### src/rtl/safety_limit_commit_ctrl_if.sv
// Host/monitor-side bundle for safety_limit_commit_ctrl: shadow write port,
// commit handshake, armed status and the live limit set with commit status.
interface safety_limit_commit_ctrl_if;
  logic        wr_en;
  logic [1:0]  wr_addr;
  logic [31:0] wr_data;
  logic        commit_req;
  logic        armed;
  logic [31:0] pulse_width_lower_limit;
  logic [31:0] pulse_width_upper_limit;
  logic [31:0] rate_lower_limit;
  logic [15:0] drive_current_limit;
  logic        commit_busy;
  logic        commit_done;
  logic        commit_err;
  logic [1:0]  err_code;
  logic        wr_drop;

  modport master (
    output wr_en, wr_addr, wr_data, commit_req, armed,
    input  pulse_width_lower_limit, pulse_width_upper_limit, rate_lower_limit,
           drive_current_limit, commit_busy, commit_done, commit_err, err_code, wr_drop
  );

  modport slave (
    input  wr_en, wr_addr, wr_data, commit_req, armed,
    output pulse_width_lower_limit, pulse_width_upper_limit, rate_lower_limit,
           drive_current_limit, commit_busy, commit_done, commit_err, err_code, wr_drop
  );
endinterface

### src/rtl/safety_limit_commit_ctrl.sv
// Validates a host-written shadow limit set and commits it atomically while disarmed.
// Optional WAIT_SAFE abort timer enabled by defining COMMIT_TIMEOUT_EN.
module safety_limit_commit_ctrl #(
  parameter logic [15:0] MAX_DRIVE      = 16'h0FFF,
  parameter int unsigned TIMEOUT_CYCLES = 1000000,
  parameter logic [31:0] DEF_PW_LOWER   = 32'd0,
  parameter logic [31:0] DEF_PW_UPPER   = 32'd0,
  parameter logic [31:0] DEF_RATE_LOWER = 32'd0,
  parameter logic [15:0] DEF_DRIVE      = 16'd0
) (
  input logic                      clk,
  input logic                      rstn,
  safety_limit_commit_ctrl_if.slave bus
);

  typedef enum logic [1:0] {IDLE, WAIT_SAFE, CHECK, APPLY} state_t;

  state_t      state, state_nxt;
  logic        load_active, done_nxt, err_nxt;
  logic [1:0]  err_code_nxt;
  logic        wr_ok;

  logic [31:0] sh_pw_lower, sh_pw_upper, sh_rate_lower;
  logic [15:0] sh_drive;
  logic [31:0] act_pw_lower, act_pw_upper, act_rate_lower;
  logic [15:0] act_drive;

  logic        busy_p1, done_p1, err_p1, drop_p1;
  logic [1:0]  err_code_p1;

`ifdef COMMIT_TIMEOUT_EN
  localparam int unsigned CNT_W = $clog2(TIMEOUT_CYCLES + 1);
  localparam logic [CNT_W-1:0] CNT_LAST = CNT_W'(TIMEOUT_CYCLES - 1);
  logic [CNT_W-1:0] cnt;
  logic             clr_cnt;
`endif

  assign wr_ok = bus.wr_en && (state == IDLE);

  always_ff @(posedge clk) begin
    if (!rstn) state <= IDLE;
    else       state <= state_nxt;
  end

  always_comb begin
    state_nxt    = state;
    load_active  = 1'b0;
    done_nxt     = 1'b0;
    err_nxt      = 1'b0;
    err_code_nxt = err_code_p1;
`ifdef COMMIT_TIMEOUT_EN
    clr_cnt      = 1'b0;
`endif
    case (state)
      IDLE: begin
        if (bus.commit_req) begin
          err_code_nxt = 2'd0;
          if (bus.armed) begin
            state_nxt = WAIT_SAFE;
`ifdef COMMIT_TIMEOUT_EN
            clr_cnt   = 1'b1;
`endif
          end else begin
            state_nxt = CHECK;
          end
        end
      end
      WAIT_SAFE: begin
        if (!bus.armed) begin
          state_nxt = CHECK;
        end
`ifdef COMMIT_TIMEOUT_EN
        else if (cnt == CNT_LAST) begin
          state_nxt    = IDLE;
          err_nxt      = 1'b1;
          err_code_nxt = 2'd3;
        end
`endif
      end
      // Ordering bound first so an inverted window reports as such even if drive is also bad.
      CHECK: begin
        if (sh_pw_lower > sh_pw_upper) begin
          state_nxt    = IDLE;
          err_nxt      = 1'b1;
          err_code_nxt = 2'd1;
        end else if (sh_drive > MAX_DRIVE) begin
          state_nxt    = IDLE;
          err_nxt      = 1'b1;
          err_code_nxt = 2'd2;
        end else begin
          state_nxt = APPLY;
        end
      end
      APPLY: begin
        if (bus.armed) begin
          state_nxt = WAIT_SAFE;
        end else begin
          state_nxt   = IDLE;
          load_active = 1'b1;
          done_nxt    = 1'b1;
        end
      end
      default: state_nxt = IDLE;
    endcase
  end

`ifdef COMMIT_TIMEOUT_EN
  // Re-entry from APPLY keeps counting so repeated arm glitches cannot extend the wait.
  always_ff @(posedge clk) begin
    if (!rstn)                   cnt <= '0;
    else if (clr_cnt)            cnt <= '0;
    else if (state == WAIT_SAFE) cnt <= cnt + 1'b1;
  end
`endif

  always_ff @(posedge clk) begin
    if (!rstn) begin
      sh_pw_lower    <= DEF_PW_LOWER;
      sh_pw_upper    <= DEF_PW_UPPER;
      sh_rate_lower  <= DEF_RATE_LOWER;
      sh_drive       <= DEF_DRIVE;
      act_pw_lower   <= DEF_PW_LOWER;
      act_pw_upper   <= DEF_PW_UPPER;
      act_rate_lower <= DEF_RATE_LOWER;
      act_drive      <= DEF_DRIVE;
    end else begin
      if (wr_ok) begin
        case (bus.wr_addr)
          2'd0:    sh_pw_lower   <= bus.wr_data;
          2'd1:    sh_pw_upper   <= bus.wr_data;
          2'd2:    sh_rate_lower <= bus.wr_data;
          default: sh_drive      <= bus.wr_data[15:0];
        endcase
      end
      if (load_active) begin
        act_pw_lower   <= sh_pw_lower;
        act_pw_upper   <= sh_pw_upper;
        act_rate_lower <= sh_rate_lower;
        act_drive      <= sh_drive;
      end
    end
  end

  always_ff @(posedge clk) begin
    if (!rstn) begin
      busy_p1     <= 1'b0;
      done_p1     <= 1'b0;
      err_p1      <= 1'b0;
      drop_p1     <= 1'b0;
      err_code_p1 <= 2'd0;
    end else begin
      busy_p1     <= (state_nxt != IDLE);
      done_p1     <= done_nxt;
      err_p1      <= err_nxt;
      drop_p1     <= bus.wr_en && (state != IDLE);
      err_code_p1 <= err_code_nxt;
    end
  end

  assign bus.pulse_width_lower_limit = act_pw_lower;
  assign bus.pulse_width_upper_limit = act_pw_upper;
  assign bus.rate_lower_limit        = act_rate_lower;
  assign bus.drive_current_limit     = act_drive;
  assign bus.commit_busy             = busy_p1;
  assign bus.commit_done             = done_p1;
  assign bus.commit_err              = err_p1;
  assign bus.err_code                = err_code_p1;
  assign bus.wr_drop                 = drop_p1;

endmodule

### src/flat_wrapper.sv
// flat-port wrapper written by rule: the top's interface ports become plain ports
module safety_limit_commit_ctrl_flat 
#(
  parameter logic [15:0] MAX_DRIVE      = 16'h0FFF,
  parameter int unsigned TIMEOUT_CYCLES = 1000000,
  parameter logic [31:0] DEF_PW_LOWER   = 32'd0,
  parameter logic [31:0] DEF_PW_UPPER   = 32'd0,
  parameter logic [31:0] DEF_RATE_LOWER = 32'd0,
  parameter logic [15:0] DEF_DRIVE      = 16'd0
)
  (clk, rstn, bus_wr_en, bus_wr_addr, bus_wr_data, bus_commit_req, bus_armed, bus_pulse_width_lower_limit, bus_pulse_width_upper_limit, bus_rate_lower_limit, bus_drive_current_limit, bus_commit_busy, bus_commit_done, bus_commit_err, bus_err_code, bus_wr_drop);
  safety_limit_commit_ctrl_if bus_i ();
  input logic clk;
  input logic rstn;
  input wire logic [$bits(bus_i.wr_en)-1:0] bus_wr_en;
  input wire logic [$bits(bus_i.wr_addr)-1:0] bus_wr_addr;
  input wire logic [$bits(bus_i.wr_data)-1:0] bus_wr_data;
  input wire logic [$bits(bus_i.commit_req)-1:0] bus_commit_req;
  input wire logic [$bits(bus_i.armed)-1:0] bus_armed;
  output wire logic [$bits(bus_i.pulse_width_lower_limit)-1:0] bus_pulse_width_lower_limit;
  output wire logic [$bits(bus_i.pulse_width_upper_limit)-1:0] bus_pulse_width_upper_limit;
  output wire logic [$bits(bus_i.rate_lower_limit)-1:0] bus_rate_lower_limit;
  output wire logic [$bits(bus_i.drive_current_limit)-1:0] bus_drive_current_limit;
  output wire logic [$bits(bus_i.commit_busy)-1:0] bus_commit_busy;
  output wire logic [$bits(bus_i.commit_done)-1:0] bus_commit_done;
  output wire logic [$bits(bus_i.commit_err)-1:0] bus_commit_err;
  output wire logic [$bits(bus_i.err_code)-1:0] bus_err_code;
  output wire logic [$bits(bus_i.wr_drop)-1:0] bus_wr_drop;
  assign bus_i.wr_en = bus_wr_en;
  assign bus_i.wr_addr = bus_wr_addr;
  assign bus_i.wr_data = bus_wr_data;
  assign bus_i.commit_req = bus_commit_req;
  assign bus_i.armed = bus_armed;
  assign bus_pulse_width_lower_limit = bus_i.pulse_width_lower_limit;
  assign bus_pulse_width_upper_limit = bus_i.pulse_width_upper_limit;
  assign bus_rate_lower_limit = bus_i.rate_lower_limit;
  assign bus_drive_current_limit = bus_i.drive_current_limit;
  assign bus_commit_busy = bus_i.commit_busy;
  assign bus_commit_done = bus_i.commit_done;
  assign bus_commit_err = bus_i.commit_err;
  assign bus_err_code = bus_i.err_code;
  assign bus_wr_drop = bus_i.wr_drop;
  safety_limit_commit_ctrl #(.MAX_DRIVE(MAX_DRIVE), .TIMEOUT_CYCLES(TIMEOUT_CYCLES), .DEF_PW_LOWER(DEF_PW_LOWER), .DEF_PW_UPPER(DEF_PW_UPPER), .DEF_RATE_LOWER(DEF_RATE_LOWER), .DEF_DRIVE(DEF_DRIVE)) u_core (.clk(clk), .rstn(rstn), .bus(bus_i));
endmodule
### config.mk
export PLATFORM = ihp-sg13g2
export DESIGN_NAME = safety_limit_commit_ctrl_flat
export DESIGN_NICKNAME = d
export VERILOG_FILES = /design/src/rtl/safety_limit_commit_ctrl_if.sv /design/src/rtl/safety_limit_commit_ctrl.sv /design/src/flat_wrapper.sv
export SDC_FILE = /design/constraint.sdc
export NUM_CORES = 1
export LEC_CHECK = 0
export BUFFER_PORTS_ARGS = -buffer_cell sg13g2_buf_2
export CORE_ASPECT_RATIO = 1.2
export CORE_MARGIN = 17
export CORE_UTILIZATION = 35
export CTS_BUF_LIST = sg13g2_buf_8
export DETAILED_ROUTE_END_ITERATION = 12
export SLEW_MARGIN = 10
export SYNTH_ARGS = -nofsm -noshare
export SYNTH_HDL_FRONTEND = slang
export SYNTH_SLANG_ARGS = --single-unit
export TNS_END_PERCENT = 100
### constraint.sdc
create_clock -name clk -period 2.25 [get_ports clk]
set_input_delay 0 -clock clk [delete_from_list [all_inputs] [get_ports clk]]
set_output_delay 0 -clock clk [all_outputs]
set_load 0.03 [all_outputs]
==> results_dict.tcl <==
set metrics [dict create \
    status "finished, final reports clean" \
    path_clk_slew_ps 40 \
    worstPathRequired_ps 2360 \
    cts-resized-gates 0 \
    rr_worst_depth 7 \
    antennaDiodeCount 0 \
    portBuffers 156 \
    synth_comb_area_leader "simple AND/OR/NAND/NOR gates" \
    route.vias.total 7617 \
    hold_class "input port to register" \
    cts_root_buffer "buf_8" \
    layout-drive-gt1-share_pct 14.88 \
    cts_htree_levels 3 \
    synth-seq-area-share_pct 57.40 \
    yosys.area.top_type_share_pct 57.40 \
    clk_latency_ps 280 \
    ir_drop_v 0.004434 \
    hp-start "bus_commit_req" \
    synth_area_um2 19800 \
    vias_per_cell 5.224 \
    yosysWarnings 1 \
    multi_input_area_um2 7809 \
    clock_skew_ps 9.528 \
    ys_types 33 \
    drv_slew 0 \
    placed_cells 1382 \
    synthSimpleGateAreaFrac_pct 16.82 \
    antenna_found_initial 0 \
    arrival_ps 1630 \
    synth-xor-area-share_pct 1.979 \
    cts_tree "done" \
    wl_um 38880 \
    ys_seq_elements 232 \
    ys_top_cells_by_area "dfrbpq_1 (57%), mux2_1 (16%), and2_1 (8.3%)" \
    track_usage_pct 6.853 \
    rsz0062_at_grt "no" \
    fin_crit_sh_pct 67.77 \
    ctsHoldBuffers 35 \
    gp_congestion 0.4914 \
    endpoint "u_core.bus.commit_err$_SDFF_PN0_" \
    clockBufferDepth 3 \
    core_um2 55640 \
    fp-row-count 68 \
    finalCriticalPeriod_ps 1525 \
    finalSetupTns_ps 0 \
    die_w_um 251.1 \
    slowest_stage "a221oi_1" \
    crit_path_end_kind "register" \
    slowest_delay_ps 380 \
    synth.area.mux_share_pct 16.32 \
    io_pins 157 \
    fmax_mhz 655.8 \
    drv_fanout 0 \
    fillers 3327 \
    ant_nets 0 \
    setup_viol 0 \
    p_per_area_nw_per_um2 357.5 \
    grt_pass1_wl_um 58630 \
    grt_pass1_vias 8193 \
    startpoint_type "register" \
    netlist_instances 974 \
    post_cts.repair.setup_buffers 0 \
    final_nets 1496 \
    wl_per_cell_um 26.67 \
    reg2reg_slack_ps 730 \
    ff_latch_area_um2 11370 \
    maxCapViolations 0 \
    synth_compound_area_share_pct 4.316 \
    relSlewSlack_pct 72.82 \
    first_iter_violations 296 \
    finalHoldViolCount 0 \
    cts_buffers 38 \
    num_tap_cells 0 \
    holdWs_ps 80.57 \
    synthFlopType "dfrbpq_1" \
    die_height_um 294.6 \
    clock-sinks 232 \
    route.detailed.drc 0 \
    initial_core_util_pct 35.58 \
    crit_type "register to register" \
    yosysTopAreaCell "dfrbpq_1" \
    area_growth_pct 23.80 \
    grt_max_degree 9 \
    p_leak_nw 2071 \
    final_cells 1458 \
    overflow 0 \
    hpwl_um 30050 \
    syn_area_per_cell_um2 20.33 \
    crit_start "u_core.sh_pw_lower[20]$_SDFFE_PN0P_" \
    path_max_fanout 5 \
    cpMostUsedCell "a221oi_1" \
    dr.pass1.iters 4 \
    crit_chain "nand2b_2, a221oi_1, a21o_2, nand4_1, a221oi_1, and2_1, a221oi_1" \
    worstReg2RegStart "u_core.sh_pw_lower[20]$_SDFFE_PN0P_" \
    r2r_end "u_core.bus.commit_err$_SDFF_PN0_" \
    worst_pin_slew_ps 681.4 \
    dieArea_um2 73970 \
]
## flip-flops by register name, summed over array words and instances (netlist names)
name                                flops
u_core.bus.drive_current_limit         16
u_core.bus.pulse_width_upper_limit     32
u_core.bus.err_code                     2
u_core.sh_drive                        16
u_core.sh_rate_lower                   32
u_core.sh_pw_lower                     32
u_core.bus.rate_lower_limit            32
u_core.bus.commit_err                   1
u_core.state                            2
u_core.bus.commit_done                  1
u_core.bus.pulse_width_lower_limit     32
u_core.bus.wr_drop                      1
u_core.sh_pw_upper                     32
u_core.bus.commit_busy                  1
## worst min-delay path by stage
stage / end / slack (ps) / cells after the start
6_report: u_core.state[0]$_SDFF_PN0_ / 80 / 5
5_1_grt: u_core.bus.err_code[1]$_SDFFE_PN0P_ / 70 / 4
4_1_cts: u_core.bus.err_code[1]$_SDFFE_PN0P_ / 60 / 4
3_5_place_dp: u_core.bus.wr_drop$_SDFF_PN0_ / 190 / 3
3_3_place_gp: u_core.bus.wr_drop$_SDFF_PN0_ / 190 / 3
2_1_floorplan: u_core.bus.wr_drop$_SDFF_PN0_ / 90 / 2
## cells in the final DEF, fill, tap and decap left out
cell type / netlist / final
nand4_1: 5 / 5
nor2b_1: 14 / 14
xor2_1: 25 / 25
mux2_2: 1 / 1
nand3b_1: 2 / 2
nand2_2: 3 / 3
nand3_1: 6 / 6
nor4_1: 7 / 7
nand2b_1: 51 / 51
a21o_1: 4 / 4
or2_1: 1 / 1
mux2_1: 177 / 177
nor4_2: 5 / 5
buf_2: 12 / 161
inv_2: 1 / 1
xnor2_1: 2 / 2
dlygate4sd3_1: 0 / 35
nor2b_2: 2 / 2
buf_1: 37 / 73
buf_4: 9 / 1
tiehi: 1 / 232
and2_1: 181 / 181
nor3_1: 7 / 7
a221oi_1: 8 / 8
a21o_2: 1 / 1
nand2_1: 41 / 41
dfrbpq_1: 232 / 232
inv_1: 19 / 19
a21oi_1: 53 / 53
o21ai_1: 20 / 20
nand2b_2: 1 / 1
a22oi_1: 1 / 1
nor2_1: 43 / 43
and3_1: 2 / 2
buf_8: 0 / 41
## where the power goes
group	total [mW]	internal [mW]	switching, mW
Combinational	0.599	0.279	0.320
Sequential	5.75	5.70	0.0525
Clock	2.41	1.34	1.07
Total	8.76	7.32	1.44
## synth_stat cells, types with 6 or more instances
cell	instances
o21ai_1	20
mux2_1	177
a221oi_1	8
nand3_1	6
buf_4	9
xor2_1	25
inv_1	19
buf_2	12
a21oi_1	53
nand2_1	41
dfrbpq_1	232
and2_1	181
buf_1	37
nor4_1	7
nor3_1	7
nor2b_1	14
nor2_1	43
nand2b_1	51
## critical path: cells and delay by family (launching register included)
family / cells / cell delay [ps]
and+or+nand+nor: 3 / 440
DFF: 1 / 200
AOI/OAI and AO/OA: 4 / 730
## area by class of cell
class | count | share of cell area (%)
Clock buffer | 41 | 3.945
Tie cell | 232 | 6.869
Multi-Input combinational cell | 663 | 31.86
Timing Repair Buffer | 270 | 10.51
Sequential cell | 232 | 46.37
Inverter | 20 | 0.4515
## cell families (layout without fill, tap and decap cells)
family                    count (synthesis)  count (layout)
muxes                                   178             178
and+or+nand+nor                         371             371
other                                     1             232
AOI/OAI and AO/OA                        87              87
buffers and inverters                    78             331
xor gates and xnor gates                 27              27
DFF                                     232             232
## metal layers
| metal | global-route usage [%] | wire (µm) | up-vias |
|---|---|---|---|
| Metal1 | - | - | 4193 |
| Metal2 | 16.69 | 21110 | 3341 |
| Metal3 | 11.24 | 17260 | 81 |
| Metal4 | 0 | 498 | 2 |
| Metal5 | 0 | 10 | - |
## per-stage QoR
stage	total power, mW	setup slack, ps	instance area, µm²	utilization (%)
after global placement	6.363	719.6	22970	41.29
after CTS	8.816	675.3	24510	44.05
after floorplan	6.202	1022	21480	-
final	8.763	725.2	24510	44.05
after detailed placement	6.370	692.1	22970	41.29
after global routing	9.043	585.3	24510	44.05
(Power assumes the default switching activity.)
